<file path="config.mk">
export PLATFORM = ihp-sg13g2
export DESIGN_NAME = axis_rr_arbiter
export DESIGN_NICKNAME = d
export VERILOG_FILES = /design/src/rtl/axis_rr_arbiter.sv
export SDC_FILE = /design/constraint.sdc
export NUM_CORES = 1
export LEC_CHECK = 0
export BUFFER_PORTS_ARGS = -buffer_cell sg13g2_buf_2
export CAP_MARGIN = 20
export CORE_UTILIZATION = 45
export CTS_CLUSTER_SIZE = 5
export DETAILED_ROUTE_END_ITERATION = 10
export HOLD_SLACK_MARGIN = 0.05
export PLACE_DENSITY = 0.8
export SLEW_MARGIN = 10
export SYNTH_ARGS = -nofsm -noshare
export SYNTH_HDL_FRONTEND = slang
export SYNTH_SLANG_ARGS = --single-unit
</file>
<file path="constraint.sdc">
create_clock -name clk -period 1.21 [get_ports clk]
set_input_delay 0.1815 -clock clk [delete_from_list [all_inputs] [get_ports clk]]
set_output_delay 0.1815 -clock clk [all_outputs]
set_load 0.005 [all_outputs]
</file>
<file path="src/rtl/axis_rr_arbiter.sv">
// axis_rr_arbiter: packet-level round-robin arbiter merging NUM_SLAVES
// AXI-Stream requesters onto one registered output stream.
//
// A requester is granted in IDLE and keeps the grant (LOCKED) until it
// transfers a beat with tlast; only then is the next requester chosen,
// searching upward from the one after the previous winner.
//
// Ports:
//   clk            - clock, rising edge
//   reset_n        - asynchronous active-low reset
//   s_axis_tvalid  - per-requester valid            [NUM_SLAVES]
//   s_axis_tdata   - requester i at [i*DATA_WIDTH +: DATA_WIDTH]
//   s_axis_tlast   - per-requester end of packet    [NUM_SLAVES]
//   s_axis_tready  - per-requester ready            [NUM_SLAVES]
//   m_axis_tvalid  - output valid (registered)
//   m_axis_tdata   - output data  (registered)
//   m_axis_tlast   - output end of packet (registered)
//   m_axis_tid     - index of the requester that sourced the output beat
//   m_axis_tready  - downstream ready
module axis_rr_arbiter #(
  parameter int NUM_SLAVES = 4,
  parameter int DATA_WIDTH = 32,
  parameter int ID_WIDTH   = $clog2(NUM_SLAVES)
) (
  input  logic                             clk,
  input  logic                             reset_n,
  input  logic [NUM_SLAVES-1:0]            s_axis_tvalid,
  input  logic [NUM_SLAVES*DATA_WIDTH-1:0] s_axis_tdata,
  input  logic [NUM_SLAVES-1:0]            s_axis_tlast,
  output logic [NUM_SLAVES-1:0]            s_axis_tready,
  output logic                             m_axis_tvalid,
  output logic [DATA_WIDTH-1:0]            m_axis_tdata,
  output logic                             m_axis_tlast,
  output logic [ID_WIDTH-1:0]              m_axis_tid,
  input  logic                             m_axis_tready
);

  typedef enum logic {
    IDLE   = 1'b0,
    LOCKED = 1'b1
  } state_t;

  state_t                state_q, state_d;
  logic [ID_WIDTH-1:0]   grant_q, grant_d;
  logic [ID_WIDTH-1:0]   last_grant_q, last_grant_d;

  logic [ID_WIDTH-1:0]   rr_pick;
  logic                  rr_found;
  logic                  sel_valid;
  logic                  sel_last;
  logic [DATA_WIDTH-1:0] sel_data;
  logic                  out_free;
  logic                  xfer;

  // Round-robin search: candidate k steps after last_grant, first hit wins.
  always_comb begin
    int unsigned idx;
    idx      = 0;
    rr_pick  = '0;
    rr_found = 1'b0;
    for (int unsigned k = 1; k <= NUM_SLAVES; k++) begin
      idx = (32'(last_grant_q) + k) % 32'(NUM_SLAVES);
      for (int unsigned j = 0; j < NUM_SLAVES; j++) begin
        if (!rr_found && (j == idx) && s_axis_tvalid[j]) begin
          rr_found = 1'b1;
          rr_pick  = ID_WIDTH'(j);
        end
      end
    end
  end

  // Granted requester's signals.
  always_comb begin
    sel_valid = 1'b0;
    sel_last  = 1'b0;
    sel_data  = '0;
    for (int unsigned i = 0; i < NUM_SLAVES; i++) begin
      if (grant_q == ID_WIDTH'(i)) begin
        sel_valid = s_axis_tvalid[i];
        sel_last  = s_axis_tlast[i];
        sel_data  = s_axis_tdata[i*DATA_WIDTH +: DATA_WIDTH];
      end
    end
  end

  // Output register can take a beat when empty or draining this cycle.
  assign out_free = !m_axis_tvalid || m_axis_tready;
  assign xfer     = (state_q == LOCKED) && out_free && sel_valid;

  always_comb begin
    s_axis_tready = '0;
    if (state_q == LOCKED && out_free) begin
      for (int unsigned i = 0; i < NUM_SLAVES; i++) begin
        if (grant_q == ID_WIDTH'(i)) s_axis_tready[i] = 1'b1;
      end
    end
  end

  always_comb begin
    state_d      = state_q;
    grant_d      = grant_q;
    last_grant_d = last_grant_q;
    case (state_q)
      IDLE: begin
        if (rr_found) begin
          state_d = LOCKED;
          grant_d = rr_pick;
        end
      end
      LOCKED: begin
        if (xfer && sel_last) begin
          state_d      = IDLE;
          last_grant_d = grant_q;
        end
      end
      default: state_d = IDLE;
    endcase
  end

  always_ff @(posedge clk or negedge reset_n) begin
    if (!reset_n) begin
      state_q      <= IDLE;
      grant_q      <= '0;
      last_grant_q <= ID_WIDTH'(NUM_SLAVES - 1);
    end else begin
      state_q      <= state_d;
      grant_q      <= grant_d;
      last_grant_q <= last_grant_d;
    end
  end

  always_ff @(posedge clk or negedge reset_n) begin
    if (!reset_n) begin
      m_axis_tvalid <= 1'b0;
      m_axis_tdata  <= '0;
      m_axis_tlast  <= 1'b0;
      m_axis_tid    <= '0;
    end else if (xfer) begin
      m_axis_tvalid <= 1'b1;
      m_axis_tdata  <= sel_data;
      m_axis_tlast  <= sel_last;
      m_axis_tid    <= grant_q;
    end else if (m_axis_tready) begin
      m_axis_tvalid <= 1'b0;
    end
  end

endmodule

</file>
# Yosys cells after proc, flatten, opt, wreduce, memory -nomap -nowiden
# Index checks and enable logic that the tools add are counted.
# op_classes
add_sub_neg,4
n_eq_ne,15
n_mux,53
bitwise,1
n_reduce_logical,59
# op_table
operator,n
$logic_not A32 Y1,4
$mux W32,4
$logic_and A1 B1 Y1,34
$mux W1,33
$mux W2,14
$eq A2 B2 Y1 const A,8
$logic_not A1 Y1,16
$eq A1 B2 Y1 const A,4
$add A2 B1 Y2 const B,2
$add A2 B2 Y2 const B,2
$eq A2 B2 Y1 const B,2
$mux W4,1
$reduce_and A2 Y1,2
$eq A2 B1 Y1 const B,1
$logic_not A2 Y1,1
$pmux W1 S2,1
$reduce_bool A2 Y1,1
$logic_or A1 B1 Y1,1
$not A1 Y1,1
# totals
ff_bits,41
in_bits,139
output_inout_bits,40
elab_cells,139

# Depth between registers and ports, before layout
# Gate-level depths: netlist (run 1).
# depth
depth_word,66
depth_mapped,7

# Worst setup path after synthesis (run 1)
# No wires, ideal clock.
# synth_timing
path_kind,flip-flop to flip-flop
from,register grant_q[0]
to,register m_axis_tdata[10]
setup_time_ns,0.122
arrival_ns,0.936
slack_ns,0.152
stages_incl_launch_ff,6
n_path_buf,3
period_less_slack_ns,1.058
cell_sequence,dfrbpq_1 > buf_8 > buf_8 > buf_2 > mux4_1 > mux2_1
# synth_between
elab_chain_len,6
word_cells_on_any_way,13
# synth_lines
item,line,rtl
from (decl),44,"logic [ID_WIDTH-1:0] grant_q, grant_d;"
from (signal assigned),127,grant_q <= grant_d;
$logic_not A2 Y1,78,if (grant_q == ID_WIDTH'(i)) begin
$mux W1 (4 in series),78,
$logic_and A1 B1 Y1,88,assign xfer = (state_q == LOCKED) && out_free && sel_valid;
to (signal assigned),140,m_axis_tdata <= sel_data;
to (decl),32,"output logic [DATA_WIDTH-1:0] m_axis_tdata,"
# Parallel ways exist; a longest one is shown, timed or not.
# A chain may end at the register's enable or synchronous reset.

# Worst setup path in the final report (run 1)
# layout_timing
from,register grant_q[0]
to,register m_axis_tdata[5]
# The elaborated chain is that of the path after synthesis.

==> impl_metrics.tcl, run 1 <==
set metrics [dict create \
    max-cap-violations 0 \
    worst_ep_required_time_ns 1.31 \
    cts_hold_buf 0 \
    yosysMostFrequentCell "dfrbpq_1" \
    numCtsBuffers 9 \
    dp_slack_ns 0.00429 \
    violations "negative setup slack" \
    skew_ns 0.00226 \
    arrival_ns 1.31 \
    syn-instance-count 160 \
    final_cell_area_mm2 0.00646 \
    final_cells 386 \
    die_h_um 135 \
    routabilityCongestion 0.626 \
    antenna_found_initial 0 \
    ys_seq_elements 41 \
    ys_warn_count 1 \
    fill_cells 446 \
    totalPowerFinal_mw 7.38 \
    synthTopCellsByArea "dfrbpq_1 44%, mux4_1 29%, mux2_1 14%, buf_16 3.0%, buf_8 1.6%" \
    period_minus_slack_ns 1.21 \
    wl_metal4_um 180 \
    cts_tree "done" \
    worst_setup_path_start_kind "flip-flop" \
    ant_nets 0 \
    synth_area_mm2 0.00452 \
    synthTopCellsByCount "41 x dfrbpq_1, 35 x mux2_1, 34 x mux4_1, 6 x inv_1, 6 x nand2_1" \
    slew_headroom 0.901 \
    layout-drive-gt1-share 0.528 \
    avgSynthCellArea_um2 28.2 \
    fin_nets 520 \
    grt_setup_unrepaired "yes" \
    dp.cells 361 \
    wl_um 12400 \
    die_w_um 135 \
    io_buffers 178 \
    grt_pass1_wl_um 17800 \
    grt_util_all_layers 0.0900 \
    critPathSlowestCell "mux4_1" \
    dpl-instance-area_mm2 0.00618 \
    drc 0 \
    worst_slew_pin_slew_ns 0.249 \
    wl_per_cell_um 32.2 \
    power_density_mw_per_mm2 1140 \
    diodes 0 \
    ys_types 21 \
    synth_fp_nets 299 \
    drv_slew 0 \
    p_leak_nw 267 \
    tap_cells 0 \
    fmax_mhz 826 \
    dp_hpwl_um 10600 \
    synth_top_area_cell "dfrbpq_1" \
    endpoint_kind "flip-flop" \
    cts.sinks 41 \
    cts.htree.levels 3 \
    die_area_mm2 0.0183 \
    synth_top_area_frac 0.445 \
    metal2Wirelength_um 5990 \
    fin_crit_sh 1.00 \
    peakVddDrop_uv 9530 \
    route.metal3.wl_um 6270 \
    crit_fanout 8 \
    rows 26 \
    via_per_inst 5.57 \
    timing.final.ws_setup_ns -0.000326 \
    drv_fanout 0 \
    overflow 0 \
    final-hold-violation-count 0 \
    slowest_delay_ns 0.23 \
    drt_first_pass_iters 4 \
    ioPinCount 179 \
    critical_path.cell_chain "mux4_1 > nand3_1 > buf_4 > buf_1 > mux2_1" \
    fin_util 0.658 \
    clk_pin_slew_ns 0.04 \
    core_mm2 0.00981 \
    grt_max_degree 9 \
    first_global_vias 2405 \
    start_util 0.460 \
    cts_max_path_buffers 2 \
    syn2layout_area_growth_pct 43.1 \
    yosysSeqAreaShare 0.445 \
    status "finished with violations" \
    drt_iter0_drc 118 \
    crit_type "flip-flop to flip-flop" \
    hp-class "primary input to async pin" \
    clkLatencyLatePin_ns 0.22 \
    vias 2151 \
    synthFlopType "dfrbpq_1" \
    cts-root-buf "buf_4" \
    setup_viol 1 \
]
## flip-flops by register name (all words and copies together) (netlist names)
register and count:
m_axis_tvalid 1, state_q 1, last_grant_q 2, grant_q 2
m_axis_tid 2, m_axis_tdata 32, m_axis_tlast 1
## metrics by stage
| stage | hold slack [ns] | TNS (ns) |
|---|---|---|
| CTS | 0.143 | -0.00240 |
| detailed placement | 0.279 | 0 |
| global placement | 0.274 | 0 |
| finish | 0.152 | -0.000326 |
| global route | 0.132 | -0.864 |
| floorplan | 0.270 | 0 |
## critical path: cells and delay by family (launching register included)
family                 cells  cell delay (ns)
AND/OR/NAND/NOR            1             0.07
flip-flops                 1             0.21
buffers and inverters      2             0.36
multiplexers               2             0.45
## worst paths after layout
kind | start | cells after the start | end | slack, ns
hold / removal | reset_n | 1 | grant_q[0] | 0.15
hold reg to reg | m_axis_tid[1] | 2 | m_axis_tid[1] | 0.29
max in group asynchronous | reset_n | 3 | m_axis_tdata[18] | 0.66
setup reg to reg | grant_q[0] | 5 | m_axis_tdata[5] | -0.0003
setup / recovery | grant_q[0] | 5 | m_axis_tdata[5] | -0.0003
min in group clk | m_axis_tready | 3 | m_axis_tvalid | 0.20
## report_power, final
part	internal, mW	switching (mW)	total [mW]
registers	2.83	0.260	3.09
clock network	0.290	0.300	0.591
logic	2.40	1.31	3.70
## routing by layer
metal,share of wire,vias to the layer above,global-route usage
Metal1,-,1148,-
Metal2,0.48,977,0.208
Metal5,0,-,0
Metal3,0.50,26,0.157
Metal4,0.014,0,0
## cells in the final DEF, fill, tap and decap left out
cell type,n
a21o_1,1
a21oi_1,2
a221oi_1,2
and2_1,1
buf_1,30
buf_2,187
buf_4,11
buf_8,4
dfrbpq_1,39
dfrbpq_2,2
inv_1,13
mux2_1,35
mux4_1,34
nand2_1,6
nand2b_1,1
nand3_1,4
nand4_1,1
nor2_1,4
nor2b_1,1
nor3_1,2
o21ai_1,4
or2_1,2
## final cells by class
| type | instances | area, µm² | share of cell area |
|---|---|---|---|
| clock inverter | 7 | 38.1 | 0.00590 |
| inverter | 6 | 32.7 | 0.00505 |
| clock buffer | 9 | 131 | 0.0202 |
| sequential | 41 | 2010 | 0.311 |
| multi-input combinational | 100 | 2210 | 0.342 |
| timing repair buffer | 223 | 2040 | 0.315 |
## timing repair
| item | CTS | global route |
|---|---|---|
| setup endpoints to repair | 3 | 20 |
| pin swaps | 1 | 0 |
| hold endpoints to repair | 0 | 0 |
| setup buffers | 6 | 3 |
| gates resized for setup | 5 | 5 |
## kinds of logic after synthesis
| family | after synthesis | synth area share |
|---|---|---|
| AO/OA/AOI/OAI | 9 | 0.0213 |
| buffers and inverters | 19 | 0.0659 |
| flip-flops | 41 | 0.445 |
| multiplexers | 69 | 0.427 |
| AND/OR/NAND/NOR | 22 | 0.0406 |
Power figures use the tool's default switching activity.
==> inputs of run 2 (changes only) <==
--- a/config.mk
+++ b/config.mk
@@ -11,7 +11,7 @@
 export CTS_CLUSTER_SIZE = 5
 export DETAILED_ROUTE_END_ITERATION = 10
 export HOLD_SLACK_MARGIN = 0.05
-export PLACE_DENSITY = 0.8
+export PLACE_DENSITY_LB_ADDON = 0.12
 export SLEW_MARGIN = 10
 export SYNTH_ARGS = -nofsm -noshare
 export SYNTH_HDL_FRONTEND = slang
==> run 2 against run 1 <==
Net effect:
- the run now ends clean
- critical path depth unchanged
- combinational power down 4%
- fmax up 7.1%
- non-clock buffer count down 11
- via count down 4.4%
==> impl_metrics.tcl, run 2 (synthesis gave the netlist of run 1 again) <==
set metrics [dict create \
    routabilityCongestion 0.602 \
    arrival_ns 0.95 \
    worst_setup_path_start_kind "flip-flop" \
    drv_slew 0 \
    timing.rr.start "grant_q[0]" \
    drt_iter0_drc 91 \
    power_density_mw_per_mm2 1140 \
    setup_viol 0 \
    crit_type "flip-flop to output pin" \
    fill_cells 485 \
    cts_hold_buf 0 \
    critical_path.cell_chain "buf_8 > buf_4 > inv_2 > nor3_1 > buf_2" \
    cts_tree "done" \
    die_area_mm2 0.0183 \
    numCtsBuffers 9 \
    via_per_inst 5.48 \
    io_buffers 178 \
    r2r_cells 4 \
    largest_reg_flops 32 \
    r2r_end "last_grant_q[0]" \
    ant_nets 0 \
    core_mm2 0.00981 \
    period_minus_slack_ns 1.13 \
    tap_cells 0 \
    metal2Wirelength_um 6520 \
    wl_per_cell_um 31.5 \
    crit_path_end "s_axis_tready[1]" \
    hold_path.startpoint "s_axis_tvalid[2]" \
    grt_util_all_layers 0.0878 \
    final_cells 375 \
    grt_max_degree 9 \
    first_global_vias 2315 \
    wl_metal4_um 131 \
    reg2reg_slack_ns 0.08 \
    critPathTopFamily "buffers and inverters" \
    die_w_um 135 \
    worst_ep_required_time_ns 1.03 \
    crit_start "grant_q[0]" \
    cts_max_path_buffers 2 \
    cts.htree.levels 3 \
    ioPinCount 179 \
    rows 26 \
    holdWs_ns 0.219 \
    die_h_um 135 \
    status "complete, no violations" \
    drc 0 \
    route.metal3.wl_um 5140 \
    start_util 0.460 \
    skew_ns 0.00479 \
    overflow 0 \
    drt_first_pass_iters 4 \
    cts.sinks 41 \
    syn2layout_area_growth_pct 40.9 \
    diodes 0 \
    drv_fanout 0 \
    crit_fanout 8 \
    hp-class "primary input to flip-flop" \
    fin_nets 509 \
    final-hold-violation-count 0 \
    antenna_found_initial 0 \
    fmax_mhz 885 \
    cts-root-buf "buf_4" \
    p_leak_nw 262 \
    final_common_cell "buf_2" \
    slowest_delay_ns 0.21 \
    critPathSlowestCell "dfrbpq_2" \
    worst-path-stages 5 \
    layout-drive-gt1-share 0.547 \
    grt_setup_unrepaired "yes" \
    largest_register "m_axis_tdata" \
    crit_buf_inv 4 \
    layout_common_cells "188 x buf_2, 40 x dfrbpq_1, 35 x mux2_1" \
    peakVddDrop_uv 8150 \
    worst_slew_pin_slew_ns 0.219 \
    fin_crit_sh 0.934 \
    endpoint_kind "output pin" \
    dp.cells 358 \
    dp_hpwl_um 10200 \
    clkLatencyLatePin_ns 0.23 \
    vias 2056 \
    wl_um 11800 \
    grt_pass1_wl_um 16900 \
    clk_pin_slew_ns 0.04 \
    slew_headroom 0.913 \
    max-cap-violations 0 \
]
==> run 2: area by class of cell <==
class                      instances  area [µm²]  share of cell area
clock buffer                       9         131              0.0205
sequential                        41        2010               0.316
clock inverter                     7        38.1             0.00599
multi-input combinational        100        2210               0.347
inverter                           6        34.5             0.00542
timing repair buffer             212        1940               0.305
==> run 2: repair_timing <==
item / in CTS / in global routing
endpoints found under the setup margin: 3 / 21
setup buffers: 1 / 0
pin swaps: 1 / 1
resized for setup: 1 / 7
==> run 2: worst min-delay path, cell delays in order <==
cell	delay, ns
buf_2	0.07
a21oi_1	0.10
o21ai_1	0.06
==> run 2: per-layer routing <==
| layer | vias to the layer above | global-route usage | part of all wire |
|---|---|---|---|
| Metal5 | - | 0 | 0 |
| Metal4 | 0 | 0 | 0.011 |
| Metal3 | 20 | 0.137 | 0.44 |
| Metal2 | 910 | 0.224 | 0.55 |
| Metal1 | 1126 | - | - |
==> run 2: worst min-delay path by stage <==
stage                                to  cells past startpoint
after floorplan           m_axis_tid[0]                      2
after detailed placement  m_axis_tid[0]                      2
after global routing      m_axis_tid[1]                      3
after CTS                 m_axis_tid[1]                      3
final                     m_axis_tid[1]                      3
after global placement    m_axis_tid[0]                      2
==> run 2: per-stage QoR <==
| stage | power (mW) | setup TNS (ns) | instance area [µm²] | setup WS (ns) | util |
|---|---|---|---|---|---|
| 6_report | 7.25 | 0 | 6360 | 0.0800 | 0.649 |
| 5_1_grt | 7.67 | -0.00752 | 6360 | -0.00752 | 0.649 |
| 4_1_cts | 7.29 | 0 | 6340 | 0.00986 | 0.647 |
| 3_5_place_dp | 6.67 | 0 | 6170 | 0.0119 | 0.629 |
| 3_3_place_gp | 6.61 | 0 | 6170 | 0.0410 | 0.629 |
| 2_1_floorplan | 5.77 | 0 | 4520 | 0.152 | - |
==> run 2: power breakdown <==
group          internal (mW)  switching (mW)
registers               2.82           0.254
clock network          0.290           0.316
logic                   2.36            1.21
total                   5.47            1.78
==> inputs of run 3 (changes only) <==
--- a/config.mk
+++ b/config.mk
@@ -5,7 +5,7 @@
 export SDC_FILE = /design/constraint.sdc
 export NUM_CORES = 1
 export LEC_CHECK = 0
-export BUFFER_PORTS_ARGS = -buffer_cell sg13g2_buf_2
+export BUFFER_PORTS_ARGS = -buffer_cell sg13g2_buf_4
 export CAP_MARGIN = 20
 export CORE_UTILIZATION = 45
 export CTS_CLUSTER_SIZE = 5
==> run 3 against run 2 <==
Net effect:
- sequential power is essentially flat
- die area is the same
- sequential share of layout area shrank 4.3 points
- routed wire length grew 4.3%
- clock power is essentially flat
==> impl_metrics.tcl, run 3 (synthesis gave the netlist of run 1 again) <==
set metrics [dict create \
    die_h_um 135 \
    multi_input_area_mm2 0.00221 \
    cts.sinks 41 \
    ant_nets 0 \
    clk_pin_slew_ns 0.05 \
    r2r_end "m_axis_tdata[6]" \
    max-cap-violations 0 \
    worst_ep_required_time_ns 1.32 \
    comb_power_share 0.521 \
    routabilityCongestion 0.611 \
    p_switching_mw 1.82 \
    seq_power_share 0.401 \
    final_cell_area_mm2 0.00736 \
    status "complete, no violations" \
    numCtsBuffers 9 \
    setup_viol 0 \
    largest_reg_flops 32 \
    slowest_delay_ns 0.22 \
    wl_um 12300 \
    timing.rr.start "grant_q[0]" \
    grt_util_all_layers 0.0925 \
    crit_buf_inv 2 \
    swShare 0.236 \
    fin_crit_sh 0.951 \
    first_global_vias 2300 \
    dp_hpwl_um 10900 \
    drv_fanout 0 \
    vias 2035 \
    die_w_um 135 \
    worst_slew_pin_slew_ns 0.217 \
    critPathSlowestCell "mux4_1" \
    final-hold-violation-count 0 \
    core_mm2 0.00981 \
    ioPinCount 179 \
    layout_common_cells "192 x buf_4, 40 x dfrbpq_1, 35 x mux2_1" \
    start_util 0.460 \
    clkPwrFrac 0.079 \
    overflow 0 \
    fin_nets 505 \
    grt_pass1_wl_um 18000 \
    critPathTopFamily "multiplexers" \
    skew_ns 0.00360 \
    crit_start "grant_q[0]" \
    clkLatencyLatePin_ns 0.22 \
    worst_setup_path_start_kind "flip-flop" \
    fin_util 0.750 \
    p_leak_nw 235 \
    r2r_cells 5 \
    drt_first_pass_iters 4 \
    final_cells 371 \
    cts-root-buf "buf_4" \
    power_density_mw_per_mm2 1050 \
    timing.final.ws_setup_ns 0.0589 \
    hp-class "primary input to async pin" \
    crit_type "flip-flop to flip-flop" \
    fmax_mhz 869 \
    die_area_mm2 0.0183 \
    diodes 0 \
    layout-drive-gt1-share 0.555 \
    io_buffers 178 \
    period_minus_slack_ns 1.15 \
    dp_slack_ns 0.0174 \
    drt_iter0_drc 142 \
    reg2reg_slack_ns 0.06 \
    seq_area_mm2 0.00201 \
    worst-path-stages 5 \
    tap_cells 0 \
    crit_fanout 8 \
    totalPowerFinal_mw 7.73 \
    dpl-instance-area_mm2 0.00715 \
    peakVddDrop_uv 15900 \
    grt_setup_unrepaired "no" \
    cts_max_path_buffers 2 \
    fin_setup_tns_ns 0 \
    largest_register "m_axis_tdata" \
    antenna_found_initial 0 \
    grt_max_degree 9 \
    drc 0 \
    internal_power_mw 5.90 \
    crit_path_end "m_axis_tdata[6]" \
    slew_headroom 0.914 \
    cts_tree "done" \
    drv_slew 0 \
    endpoint_kind "flip-flop" \
    holdWs_ns 0.174 \
    via_per_inst 5.49 \
    final_common_cell "buf_4" \
    syn2layout_area_growth_pct 62.9 \
    rows 26 \
    wl_per_cell_um 33.2 \
    arrival_ns 1.26 \
    cts.htree.levels 3 \
    critical_path.cell_chain "mux4_1 > nand3_1 > buf_1 > buf_4 > mux2_1" \
    dp.cells 354 \
    fill_cells 391 \
]
run 3: layer usage:
metal / global-route usage / vias up / wire length (µm)
Metal5: 0 / - / 0
Metal4: 0 / 0 / 181
Metal3: 0.136 / 24 / 5140
Metal2: 0.247 / 893 / 6980
Metal1: - / 1118 / -
run 3: worst min path at each step:
stage                  start               end  cells past startpoint  slack, ns
2_1_floorplan  m_axis_tid[0]     m_axis_tid[0]                      2       0.27
3_3_place_gp   m_axis_tid[0]     m_axis_tid[0]                      2       0.28
3_5_place_dp   m_axis_tid[0]     m_axis_tid[0]                      2       0.28
4_1_cts              reset_n   m_axis_tdata[2]                      1       0.17
5_1_grt              reset_n   m_axis_tdata[2]                      1       0.16
6_report             reset_n  m_axis_tdata[21]                      1       0.17
run 3: worst reg2reg max path, stage by stage (launching register included):
cell,delay (ns)
dfrbpq_2,0.21
mux4_1,0.22
nand3_1,0.11
buf_1,0.17
buf_4,0.16
mux2_1,0.17
run 3: power groups by stage:
stage               Combinational (mW)  Sequential (mW)  Clock [mW]
global route                      4.28             3.16       0.677
floorplan                         2.73             3.05           0
detailed placement                4.01             3.12           0
global placement                  3.96             3.11           0
CTS                               4.02             3.11       0.623
finish                            4.02             3.10       0.610
run 3: cell type report:
type / count / share of cell area
multi-input cells: 100 / 0.301
clock buffers: 9 / 0.0178
clock inverters: 7 / 0.00518
repair buffers: 208 / 0.398
flip-flops and latches: 41 / 0.273
inverters: 6 / 0.00469
run 3: timing repair:
action | in CTS | in global routing
endpoints found under the setup margin | 2 | 19
setup buffers | 0 | 1
hold buffers | 0 | 0
gates resized for setup | 3 | 4
